$ cat src/rtl/bus_pkg.sv
// rtl/bus_pkg.sv - shared state encoding, master ids and request bundle for bus_arbiter
package bus_pkg;

  typedef enum logic [1:0] {
    IDLE = 2'd0,
    ADDR = 2'd1,
    DATA = 2'd2
  } state_t;

  localparam logic M0 = 1'b0;
  localparam logic M1 = 1'b1;

  typedef struct packed {
    logic [31:0] addr;
    logic        we;
    logic [3:0]  byteen;
    logic [31:0] wd;
  } req_t;

endpackage

$ cat src/rtl/rr_lock_arb.sv
// rtl/rr_lock_arb.sv - round-robin winner select with a bounded M1 lock counter
module rr_lock_arb
  import bus_pkg::*;
#(
  parameter int MAX_LOCK = 8
) (
  input  logic clk,
  input  logic reset,
  input  logic m0_req,
  input  logic m1_req,
  input  logic m1_lock,
  input  logic arb_en,
  output logic winner
);

  logic       last_grant;
  logic [7:0] lock_cnt;
  logic       lock_ok;

  assign lock_ok = m1_lock && (lock_cnt < 8'(MAX_LOCK));

  // On a conflict M1 keeps the bus only while its lock budget lasts.
  always_comb begin
    winner = M0;
    if (m0_req && m1_req) begin
      if (last_grant == M1) winner = lock_ok ? M1 : M0;
      else                  winner = M1;
    end else if (m1_req) begin
      winner = M1;
    end
  end

  always_ff @(posedge clk or negedge reset) begin
    if (!reset) begin
      last_grant <= M1;
      lock_cnt   <= '0;
    end else if (arb_en) begin
      last_grant <= winner;
      if (winner == M0)
        lock_cnt <= '0;
      else if (lock_ok)
        lock_cnt <= lock_cnt + 8'd1;
    end
  end

endmodule

$ cat src/rtl/bus_arbiter.sv
// rtl/bus_arbiter.sv - two-master arbiter time-sharing the single bridge data port
module bus_arbiter
  import bus_pkg::*;
#(
  parameter int MAX_LOCK = 8
) (
  input  logic        clk,
  input  logic        reset,
  input  logic        m0_req,
  input  logic [31:0] m0_addr,
  input  logic        m0_we,
  input  logic [3:0]  m0_byteen,
  input  logic [31:0] m0_wd,
  output logic        m0_gnt,
  output logic        m0_rvalid,
  output logic [31:0] m0_rd,
  input  logic        m1_req,
  input  logic [31:0] m1_addr,
  input  logic        m1_we,
  input  logic [3:0]  m1_byteen,
  input  logic [31:0] m1_wd,
  output logic        m1_gnt,
  output logic        m1_rvalid,
  output logic [31:0] m1_rd,
  input  logic        m1_lock,
  output logic [31:0] s_addr,
  output logic        s_we,
  output logic [3:0]  s_byteen,
  output logic [31:0] s_wd,
  input  logic [31:0] s_rd
);

  state_t state, state_nxt;
  req_t   lat, m0_bundle, m1_bundle;
  logic   owner, winner, arb_en;

  assign m0_bundle = '{addr: m0_addr, we: m0_we, byteen: m0_byteen, wd: m0_wd};
  assign m1_bundle = '{addr: m1_addr, we: m1_we, byteen: m1_byteen, wd: m1_wd};
  assign arb_en    = (state == IDLE) && (m0_req || m1_req);

  rr_lock_arb #(.MAX_LOCK(MAX_LOCK)) u_arb (
    .clk     (clk),
    .reset   (reset),
    .m0_req  (m0_req),
    .m1_req  (m1_req),
    .m1_lock (m1_lock),
    .arb_en  (arb_en),
    .winner  (winner)
  );

  always_ff @(posedge clk or negedge reset) begin
    if (!reset) state <= IDLE;
    else        state <= state_nxt;
  end

  always_comb begin
    state_nxt = state;
    s_addr    = '0;
    s_we      = 1'b0;
    s_byteen  = '0;
    s_wd      = '0;
    m0_gnt    = 1'b0;
    m1_gnt    = 1'b0;
    case (state)
      IDLE: if (arb_en) state_nxt = ADDR;
      ADDR: begin
        s_addr    = lat.addr;
        s_we      = lat.we;
        s_byteen  = lat.we ? lat.byteen : 4'b0;
        s_wd      = lat.wd;
        m0_gnt    = (owner == M0);
        m1_gnt    = (owner == M1);
        state_nxt = lat.we ? IDLE : DATA;
      end
      DATA: begin
        s_addr    = lat.addr;
        state_nxt = IDLE;
      end
      default: state_nxt = IDLE;
    endcase
  end

  // Read data is taken at the end of DATA and presented with rvalid one cycle later.
  always_ff @(posedge clk or negedge reset) begin
    if (!reset) begin
      lat       <= '0;
      owner     <= M0;
      m0_rvalid <= 1'b0;
      m1_rvalid <= 1'b0;
      m0_rd     <= '0;
      m1_rd     <= '0;
    end else begin
      m0_rvalid <= 1'b0;
      m1_rvalid <= 1'b0;
      if (arb_en) begin
        owner <= winner;
        lat   <= (winner == M1) ? m1_bundle : m0_bundle;
      end
      if (state == DATA) begin
        if (owner == M0) begin
          m0_rd     <= s_rd;
          m0_rvalid <= 1'b1;
        end else begin
          m1_rd     <= s_rd;
          m1_rvalid <= 1'b1;
        end
      end
    end
  end

endmodule
$ cat config.mk
export PLATFORM = ihp-sg13g2
export DESIGN_NAME = bus_arbiter
export DESIGN_NICKNAME = d
export VERILOG_FILES = /design/src/rtl/bus_pkg.sv /design/src/rtl/rr_lock_arb.sv /design/src/rtl/bus_arbiter.sv
export SDC_FILE = /design/constraint.sdc
export NUM_CORES = 1
export LEC_CHECK = 0
export ABC_AREA = 0
export BUFFER_PORTS_ARGS = -buffer_cell sg13g2_buf_2
export CAP_MARGIN = 25
export CORE_ASPECT_RATIO = 0.75
export CORE_UTILIZATION = 25
export CTS_BUF_LIST = sg13g2_buf_8
export CTS_CLUSTER_SIZE = 4
export DETAILED_ROUTE_END_ITERATION = 8
export PLACE_DENSITY = 0.55
export SLEW_MARGIN = 20
export SYNTH_ARGS = -nofsm -noshare
export SYNTH_HDL_FRONTEND = slang
export SYNTH_SLANG_ARGS = --single-unit
$ cat constraint.sdc
create_clock -name clk -period 1.68 [get_ports clk]
set_input_delay 0.336 -clock clk [delete_from_list [all_inputs] [get_ports clk]]
set_output_delay 0.336 -clock clk [all_outputs]
set_load 0.1 [all_outputs]
Word level (Yosys, flattened, before mapping):

Cells that the tools add are included.

* add/sub/neg operators: 1
* magnitude comparators: 1
* equal/unequal tests: 4
* muxes and demuxes: 21
* bitwise logic cells: 1
* reductions and logical operators: 9

Operator list (count)
* 69-bit 2-to-1 mux: 1
* 32-bit 2-to-1 mux: 2
* 8-bit 2-to-1 mux: 2
* 1-bit 2-to-1 mux: 11
* 8-bit by 1-bit adder with 8-bit output, second input constant: 1
* 8-bit by 4-bit less-than comparator with 1-bit output, second input constant: 1
* 4-bit 2-to-1 mux: 2
* 2-bit AND reduction: 3
* 2-bit 2-to-1 mux: 2
* 2-bit != test, second input constant: 2
* 2-bit one-hot mux with 2 select lines: 1
* 1-bit logical AND: 3
* 2-bit by 1-bit equality test with 1-bit output, second input constant: 1
* 2-bit equality test, second input constant: 1
* 2-bit logical NOT: 1
* 2-bit OR reduction: 1
* 1-bit logical OR: 1
* 1-bit NOT: 1

* register bits: 147
* input port bits: 175
* output and inout port bits: 137
* word-level logic and storage cells: 49

Depth between registers and ports, before layout:

Gate-level depths: netlist of run 1.

* word-level depth: 7
* depth in mapped cells: 7
* gate-level depth less buffers: 5

By module:

From an unflattened synthesis of run 1, not the netlist that was laid out.

* cells, all modules: 500
* area total of the unflattened synthesis: 12657.2 µm²

By module, submodules not included
* bus_arbiter: times used 1, cells each 455, area an instance 11829.9 µm², sequential area each 6760.5 µm²
* rr_lock_arb: times used 1, cells each 45, area an instance 827.3 µm², sequential area each 440.9 µm²

Worst setup path before layout of run 1:

Ideal clock, no wire load.

* path type: register to output
* from: reg state[0]
* to: out s_byteen[0]
* arrival: 1289 ps
* required time: 1344 ps
* setup slack: 55 ps
* stages on the path, launching flop included: 6
* buffers on the path: 2
* path through: dfrbpq_1 > nor2b_1 > buf_2 > and2_1 > buf_1 > and2_1

* cells in the longest elaborated chain, start to end: 2

RTL lines
* start: declaration: RTL line bus_arbiter.sv:33 `state_t state, state_nxt;`
* start signal: assignment: RTL line bus_arbiter.sv:53 `else state <= state_nxt;`
* 2-bit by 1-bit equality test with 1-bit output: RTL line bus_arbiter.sv:64 `case (state)`
* 4-bit 2-to-1 mux: RTL line bus_arbiter.sv:64
* end: declaration: RTL line bus_arbiter.sv:28 `output logic [3:0] s_byteen,`

Every way passes these cells.

Final worst setup path of run 1:

* from: reg state[0]
* to: out s_wd[10]

* cells in the longest elaborated chain, start to end: 2

RTL lines
* 2-bit by 1-bit equality test with 1-bit output: RTL line bus_arbiter.sv:64
* 32-bit 2-to-1 mux: RTL line bus_arbiter.sv:64
* end: declaration: RTL line bus_arbiter.sv:29 `output logic [31:0] s_wd,`

Every way passes these cells.

==> results.json, run 1 <==
{
  "routed_via_density": 5.64,
  "finalCritPeriodShare": 0.933,
  "setup_viol_count_final": 0,
  "ir_drop_mv": 15.0,
  "cp.required_ps": 1340,
  "metal3_length_mm": 16.9,
  "mappedNetlistArea_sq_um": 12800,
  "vias": 6222,
  "synth_nets": 845,
  "die_area_sq_um": 68500,
  "ys_seq_area_frac": 0.562,
  "first_pass_iters": 4,
  "critPathTopFamily": "buffers and inverters",
  "grt_max_degree": 17,
  "synth.top_cell.area_share": 0.562,
  "diodes": 0,
  "drt_iter0_drc": 278,
  "fin_cells": 1104,
  "critPathMaxFanout": 7,
  "clock.fmax_mhz": 638,
  "worstMarginPinSlew_ps": 352,
  "drcViolationCount": 0,
  "rows": 51,
  "clock_latency_ps": 300,
  "cts_tree": "built",
  "powerDensity_nw_per_um2": 1170,
  "ys_types": 26,
  "outcome": "finished, violations left",
  "cts_max_level": 5,
  "hold_violations": 0,
  "arrival_ps": 1230,
  "port_buffers": 311,
  "synthCells": 670,
  "cpMostUsedCell": "buf_2",
  "cp_slowest_cell": "buf_2",
  "dp_hpwl_mm": 30.9,
  "drt-metal2-wl_mm": 20.6,
  "cp_slowest_stage_delay_ps": 210,
  "grt_antenna_before_repair": 0,
  "cts_buffer_depth": 3,
  "overflow": 0,
  "cts-root-buf": "buf_8",
  "leakage_uw": 2.13,
  "fin_nets": 1268,
  "placed_cells": 1038,
  "clk_pin_slew_ps": 30,
  "rsz0062_at_grt": "true",
  "wl_mm": 38.0,
  "ant_nets": 0,
  "wl_per_cell_um": 34.4,
  "route.metal4.wl_um": 428,
  "initial_core_util": 0.255,
  "syn_avg_cell_area_sq_um": 19.1,
  "violations": "max-fanout violations",
  "maxCapViolCount": 0,
  "core_region_area_sq_um": 50300,
  "ys_warn_count": 1,
  "start_kind": "register",
  "finalSetupTns_ps": 0,
  "numCtsBuffers": 49,
  "grt_first_pass_wirelength_mm": 55.7,
  "ys_ff_latch": 147,
  "cp_cell_sequence": "nor2b_2 > buf_2 > buf_1 > and2_1 > buf_2",
  "fin_crit_ps": 1570,
  "yosysTopAreaCell": "dfrbpq_1",
  "path_buf_inv": 3,
  "drv_fanout": 1,
  "crit_type": "register to output port",
  "area_delta_synth_final_pct": 49.2,
  "die_y_um": 231,
  "die_x_um": 296,
  "cp-end-kind": "output port",
  "tap_cells": 0,
  "skew_ps": 6.34,
  "cts_sinks": 147,
  "gp_congestion": 0.577,
  "slew_headroom": 0.860,
  "hold_class": "primary input to register",
  "drive_gt1_frac": 0.361,
  "grt_usage": 0.0719,
  "slew_violations": 0,
  "netlist_top_cells_area": "dfrbpq_1, mux2_1, and3_1",
  "grt_pass1_vias": 6993,
  "pin_count": 312
}
-- synthesized netlist by cell type (all sizes together) --
cell type  number
nand2           8
a21oi           3
nor4            2
or4             1
mux2           64
nand2b          2
buf            58
dfrbpq        147
and2           78
or2             3
nand4           3
nor2b           4
and3           70
a22oi          70
nor3            1
o21ai          70
inv            75
nor2            3
a21o            3
nand3           5
-- path summary, 6_finish.rpt --
path	slack, ps	endpoint	depth (start not counted)	start
setup / recovery	110	s_wd[10]	5	state[0]
hold / removal	210	lat[67]	3	m0_addr[30]
setup reg to reg	320	lat[22]	6	u_arb.lock_cnt[5]
hold reg to reg	280	u_arb.lock_cnt[7]	1	u_arb.lock_cnt[7]
max in group asynchronous	790	lat[19]	4	reset
min in group asynchronous	430	m0_rd[1]	2	reset
-- power breakdown --
| part | switching (uW) | internal (uW) | total [uW] |
|---|---|---|---|
| clock | 1180 | 2160 | 3340 |
| combinational | 7380 | 4110 | 11500 |
| sequential | 564 | 7030 | 7600 |
| total | 9120 | 13300 | 22400 |
-- cell families after synthesis --
family / share of synthesized area
AO/OA/AOI/OAI: 0.114
buffers and inverters: 0.0858
AND/OR/NAND/NOR: 0.148
multiplexers: 0.0906
flip-flops: 0.562
-- layer usage --
layer,GRT usage,vias up,part of all wire
Metal4,0,2,0.011
Metal1,-,3277,-
Metal3,0.118,60,0.45
Metal5,0,-,0.00024
Metal2,0.176,2883,0.54
-- worst reg2reg max path, stage by stage (launching register included) --
cell	delay, ps
dfrbpq_1	180
nor4_2	270
and3_1	220
or2_2	140
buf_2	140
buf_1	190
o21ai_1	90
-- layout by cell type (no fill, tap or decap), types with 3 or more instances in the layout --
cell        n
inv_1      88
a21o_1      3
nand3_1     5
mux2_1     64
buf_2     269
o21ai_1    70
buf_4      11
nor2_1      3
and2_2      4
buf_8      56
and3_1     70
a22oi_1    70
and2_1     74
nand2_1     8
nand4_1     3
a21oi_1     3
dfrbpq_1  145
buf_16     51
buf_1      92
-- flip-flops by register name, summed over array words and instances, names as in the netlist --
name              cells
lat                  69
m0_rd                32
m0_rvalid             1
u_arb.lock_cnt        8
m1_rd                32
u_arb.last_grant      1
m1_rvalid             1
state                 2
owner                 1
-- stage by stage --
stage	worst slack, ps	hold WS (ps)	utilization	power (uW)	instance area [sq um]
2_1_floorplan	54.9	238	-	14900	12800
3_3_place_gp	183	276	0.353	19000	17800
3_5_place_dp	153	268	0.353	19100	17800
4_1_cts	10.1	184	0.379	22500	19100
5_1_grt	-1.08	176	0.380	23400	19100
6_report	113	207	0.380	22400	19100
-- timing repair --
item                                    CTS  global route
hold buffers                              0             0
gates resized for setup                  12            11
endpoints found under the setup margin   50            47
setup buffers                             2             2
pin swaps                                 2             2
-- layout make-up --
class | count | area, sq um
clock buffers | 49 | 1160
clock inverters | 13 | 70.8
fillers | 3142 | 31200
inverters | 75 | 408
multi-input cells | 390 | 4530
flip-flops and latches | 147 | 7200
repair buffers | 430 | 5750
Note: power is estimated with default switching activity, not from simulation.
==> inputs of run 2 (changes only) <==
--- a/config.mk
+++ b/config.mk
@@ -5,15 +5,16 @@
 export SDC_FILE = /design/constraint.sdc
 export NUM_CORES = 1
 export LEC_CHECK = 0
-export ABC_AREA = 0
 export BUFFER_PORTS_ARGS = -buffer_cell sg13g2_buf_2
 export CAP_MARGIN = 25
+export CELL_PAD_IN_SITES_DETAIL_PLACEMENT = 1
+export CELL_PAD_IN_SITES_GLOBAL_PLACEMENT = 2
 export CORE_ASPECT_RATIO = 0.75
 export CORE_UTILIZATION = 25
 export CTS_BUF_LIST = sg13g2_buf_8
 export CTS_CLUSTER_SIZE = 4
 export DETAILED_ROUTE_END_ITERATION = 8
-export PLACE_DENSITY = 0.55
+export PLACE_DENSITY = 0.75
 export SLEW_MARGIN = 20
 export SYNTH_ARGS = -nofsm -noshare
 export SYNTH_HDL_FRONTEND = slang
==> run 2 against run 1 <==
  * The flow still finishes with violations (max-fanout violations)
  * Global-route usage grew 0.34 points
  * Critical path depth unchanged
  * Hold slack gained 4.1 ps
  * Via count is 2.3% higher
  * Critical path type unchanged
==> results.json, run 2 (same netlist as run 1, synthesis figures left out) <==
{
  "cts_tree": "built",
  "startpoint": "state[0]",
  "hold_class": "primary input to register",
  "layout_commonest_cell": "buf_2",
  "crit_type": "register to output port",
  "layout_setup_ws_ps": 118,
  "hold_buffers": 0,
  "rr_endpoint": "lat[44]",
  "slew_headroom": 0.854,
  "cts_sinks": 147,
  "grt_pass1_vias": 7157,
  "cts-root-buf": "buf_8",
  "hold-worst-slack_ps": 212,
  "crit_path_end": "s_wd[5]",
  "start_kind": "register",
  "fin_crit_ps": 1560,
  "maxCapViolCount": 0,
  "fin_nets": 1264,
  "clk_pin_slew_ps": 30,
  "overflow": 0,
  "place_ws_ps": 143,
  "die_x_um": 296,
  "grt_first_pass_wirelength_mm": 58.1,
  "layout_common_cells": "buf_2, dfrbpq_1, inv_1, buf_1, and2_1",
  "drv_fanout": 1,
  "drt_iter0_drc": 289,
  "grt_antenna_before_repair": 0,
  "leakage_uw": 2.05,
  "powerDensity_nw_per_um2": 1180,
  "largestRegisters": "lat x69, m0_rd x32, m1_rd x32",
  "cp_slowest_stage_delay_ps": 200,
  "regToRegSetupSlack_ps": 250,
  "diodes": 0,
  "cp-end-kind": "output port",
  "clock.fmax_mhz": 640,
  "area_delta_synth_final_pct": 46.6,
  "core_region_area_sq_um": 50300,
  "clock_latency_ps": 300,
  "numCtsBuffers": 49,
  "arrival_ps": 1230,
  "cp_cell_sequence": "nor2b_2 > buf_2 > buf_1 > and2_1 > buf_4",
  "rr_worst_depth": 6,
  "tap_cells": 0,
  "hold_violations": 0,
  "violations": "max-fanout violations",
  "vias": 6362,
  "initial_core_util": 0.255,
  "outcome": "finished, violations left",
  "worstMarginPinSlew_ps": 367,
  "port_buffers": 311,
  "regMostFlops": "lat",
  "ir_drop_mv": 9.97,
  "cts_buffer_depth": 3,
  "gp_congestion": 0.568,
  "first_pass_iters": 5,
  "rows": 51,
  "routed_via_density": 5.78,
  "reg2reg_from": "state[1]",
  "dp_hpwl_mm": 32.2,
  "slew_violations": 0,
  "ant_nets": 0,
  "drive_gt1_frac": 0.368,
  "cp_slowest_cell": "dfrbpq_2",
  "pin_count": 312,
  "drcViolationCount": 0,
  "wl_mm": 39.6,
  "cp.required_ps": 1340,
  "placed_cells": 1034,
  "skew_ps": 4.81,
  "cts_max_level": 5,
  "fin_cells": 1100,
  "critPathMaxFanout": 7,
  "die_area_sq_um": 68500,
  "wl_per_cell_um": 36.0,
  "largest_register_ff_count": 69,
  "finalCritPeriodShare": 0.930,
  "grt_max_degree": 17,
  "grt_usage": 0.0753,
  "die_y_um": 231,
  "setup_viol_count_final": 0
}
## run 2: cell types whose count changed in the layout (fill, tap and decap cells not counted), sizes merged
cell,delta
buf,-4
## run 2: where the power goes
part	internal [uW]	switching, uW	total [uW]
Combinational	3950	7380	11300
Clock	2160	1180	3340
Sequential	7030	566	7600
## run 2: timing repair
item	in CTS	in global routing
gates resized for setup	22	25
setup endpoints to repair	57	58
gates cloned	0	0
pin swaps	1	1
setup buffers	0	4
## run 2: how the worst min path moves through the flow
stage	cells after the start	slack, ps	start	endpoint
2_1_floorplan	1	240	lat[36]	state[1]
3_3_place_gp	1	270	u_arb.lock_cnt[6]	u_arb.lock_cnt[6]
3_5_place_dp	1	280	u_arb.lock_cnt[5]	u_arb.lock_cnt[5]
4_1_cts	3	190	m0_addr[2]	lat[39]
5_1_grt	3	180	m0_we	lat[36]
6_report	3	210	m0_addr[4]	lat[41]
## run 2: metrics by stage
step           total power, uW  cell area (sq um)  utilization  setup TNS, ps
5_1_grt                  23200              18800        0.373          -3.01
3_5_place_dp             18700              17300        0.343              0
2_1_floorplan            14900              12800            -              0
4_1_cts                  22200              18600        0.369          -8.23
3_3_place_gp             18600              17300        0.343              0
6_report                 22300              18800        0.373              0
## run 2: per-layer routing
layer	track usage	wire length [um]	vias to the layer above
Metal1	-	-	3273
Metal2	0.188	22000	3027
Metal3	0.120	17200	59
Metal5	0	7	-
Metal4	0.000437	475	3
## run 2: worst max-delay path, delay by kind of cell (launching register included)
family                 cells  cell delay [ps]
and+or+nand+nor            2              260
DFF                        1              200
buffers and inverters      3              460
## run 2: area by class of cell
class	count	area, sq um
timing repair buffer	426	5410
clock buffer	49	1160
inverter	75	408
multi-input combinational	390	4540
clock inverter	13	70.8
sequential	147	7200
fill	3460	31600
==> inputs of run 3 (changes only) <==
--- a/config.mk
+++ b/config.mk
@@ -5,7 +5,7 @@
 export SDC_FILE = /design/constraint.sdc
 export NUM_CORES = 1
 export LEC_CHECK = 0
-export BUFFER_PORTS_ARGS = -buffer_cell sg13g2_buf_2
+export BUFFER_PORTS_ARGS = -buffer_cell sg13g2_buf_1
 export CAP_MARGIN = 25
 export CELL_PAD_IN_SITES_DETAIL_PLACEMENT = 1
 export CELL_PAD_IN_SITES_GLOBAL_PLACEMENT = 2
@@ -14,7 +14,7 @@
 export CTS_BUF_LIST = sg13g2_buf_8
 export CTS_CLUSTER_SIZE = 4
 export DETAILED_ROUTE_END_ITERATION = 8
-export PLACE_DENSITY = 0.75
+export PLACE_DENSITY_LB_ADDON = 0.12
 export SLEW_MARGIN = 20
 export SYNTH_ARGS = -nofsm -noshare
 export SYNTH_HDL_FRONTEND = slang
==> run 3 against run 2 <==
  * Register-to-register slack hardly changed
  * Die area stayed put
  * Flip-flop and latch count stayed put
  * Final area is 4.8% lower
  * Critical path depth is 1 higher
  * The run still ends with max-fanout violations unresolved
  * Hold slack worse by 8.3 ps
  * Clock skew hardly changed
  * Global-route usage is 0.13 points lower
  * Count of clock-buffer cells in the layout stayed put
  * Via count is 2.3% lower
  * Total power is 3.9% lower
==> results.json, run 3 (same netlist as run 1, synthesis figures left out) <==
{
  "hold_depth": 3,
  "rsz0062_at_grt": "true",
  "violations": "max-fanout violations",
  "cts_max_level": 5,
  "overflow": 0,
  "crit_type": "register to output port",
  "worstMarginPinSlew_ps": 463,
  "hold_violations": 0,
  "cts_sinks": 147,
  "place_ws_ps": 180,
  "cp.required_ps": 1340,
  "clk_pin_slew_ps": 30,
  "comb_power_share": 0.491,
  "ir_drop_mv": 13.2,
  "largest_register_ff_count": 69,
  "arrival_ps": 1240,
  "fillers": 3542,
  "cts_tree": "built",
  "diodes": 0,
  "die_x_um": 296,
  "clock.fmax_mhz": 633,
  "cp-end-kind": "output port",
  "rr_endpoint": "lat[29]",
  "setup_viol_count_final": 0,
  "drt_iter0_drc": 243,
  "vias": 6213,
  "skew_ps": 5.03,
  "drive_gt1_frac": 0.152,
  "finalCritPeriodShare": 0.941,
  "area_delta_synth_final_pct": 39.5,
  "hold_class": "primary input to register",
  "min_from": "m0_we",
  "regToRegSetupSlack_ps": 250,
  "cts_buffer_depth": 3,
  "largestRegisters": "lat x69, m0_rd x32, m1_rd x32",
  "fin_nets": 1272,
  "outcome": "finished, violations left",
  "wl_mm": 38.9,
  "ant_nets": 0,
  "numCtsBuffers": 49,
  "slew_headroom": 0.815,
  "grt_first_pass_wirelength_mm": 56.8,
  "rows": 51,
  "slew_violations": 0,
  "leakage_uw": 2.07,
  "fin_crit_ps": 1580,
  "rr_worst_depth": 7,
  "critPathMaxFanout": 8,
  "routed_via_density": 5.61,
  "hold-worst-slack_ps": 203,
  "p_sw_uw": 8960,
  "layout_commonest_cell": "buf_1",
  "grt_usage": 0.0740,
  "regMostFlops": "lat",
  "seq_power_share": 0.354,
  "maxCapViolCount": 0,
  "grt_max_degree": 17,
  "layout_setup_ws_ps": 99.3,
  "p_sw_frac": 0.419,
  "clkPwrFrac": 0.156,
  "powerDensity_nw_per_um2": 1200,
  "layout_common_cells": "buf_1, dfrbpq_1, buf_8, inv_1, and2_1",
  "hold_buffers": 0,
  "core_region_area_sq_um": 50300,
  "first_pass_iters": 4,
  "clock_latency_ps": 310,
  "cts-root-buf": "buf_8",
  "gp_congestion": 0.571,
  "pin_count": 312,
  "intPower_uw": 12400,
  "fin_util": 0.355,
  "tap_cells": 0,
  "hold_end": "lat[36]",
  "reg2reg_from": "state[0]",
  "drcViolationCount": 0,
  "grt_antenna_before_repair": 0,
  "die_y_um": 231,
  "start_kind": "register",
  "grt_pass1_vias": 7098,
  "drv_fanout": 1,
  "wl_per_cell_um": 35.1,
  "initial_core_util": 0.255,
  "dp_hpwl_mm": 31.9,
  "port_buffers": 311,
  "die_area_sq_um": 68500
}
## run 3: cell types whose count changed in the layout (fill, tap and decap cells not counted), sizes merged
cell / change
buf: +8
## run 3: routing by layer
layer	GRT usage	routed length, um	part of all wire
Metal5	0	0	0
Metal4	0	156	0.0040
Metal2	0.177	21100	0.54
Metal3	0.124	17700	0.46
## run 3: worst max path at each step
stage	slack [ps]	endpoint	from	cells after the start
global route	-10	s_wd[5]	state[0]	6
CTS	10	s_addr[12]	state[1]	5
detailed placement	180	lat[26]	m1_lock	7
finish	100	s_wd[11]	state[0]	6
global placement	210	lat[12]	m1_req	7
floorplan	50	s_byteen[0]	state[0]	5
## run 3: final cells by class
class	count	area, sq um	share of cell area
Clock inverter	13	70.8	0.00396
Multi-Input combinational cell	390	4530	0.253
Sequential cell	147	7200	0.403
Clock buffer	49	1160	0.0646
Timing Repair Buffer	434	4520	0.253
Inverter	75	408	0.0228
## run 3: stage by stage
stage                     power [uW]  std cells  instance area, sq um  setup TNS (ps)
after floorplan                14900        670                 12800               0
after global placement         18100       1045                 16600               0
after detailed placement       18100       1045                 16600               0
after CTS                      21600       1107                 17800               0
after global routing           22300       1108                 17900           -50.7
final                          21400       1108                 17900               0
## run 3: what timing repair did
item,in CTS,in global routing
gates resized for setup,10,10
pin swaps,0,1
endpoints found under the hold margin,0,0
setup endpoints to repair,54,54
setup buffers,0,1
## run 3: power by group through the flow
stage	Clock [uW]	Combinational [uW]	Sequential, uW
after floorplan	0	4810	10100
after global placement	0	10500	7630
after detailed placement	0	10500	7620
after CTS	3400	10600	7590
after global routing	3580	11100	7710
final	3340	10500	7560
## run 3: worst max-delay path, stage by stage (launching register included)
cell,delay [ps]
dfrbpq_1,210
nor2b_2,130
buf_2,110
buf_4,130
buf_4,120
and2_1,120
buf_8,120
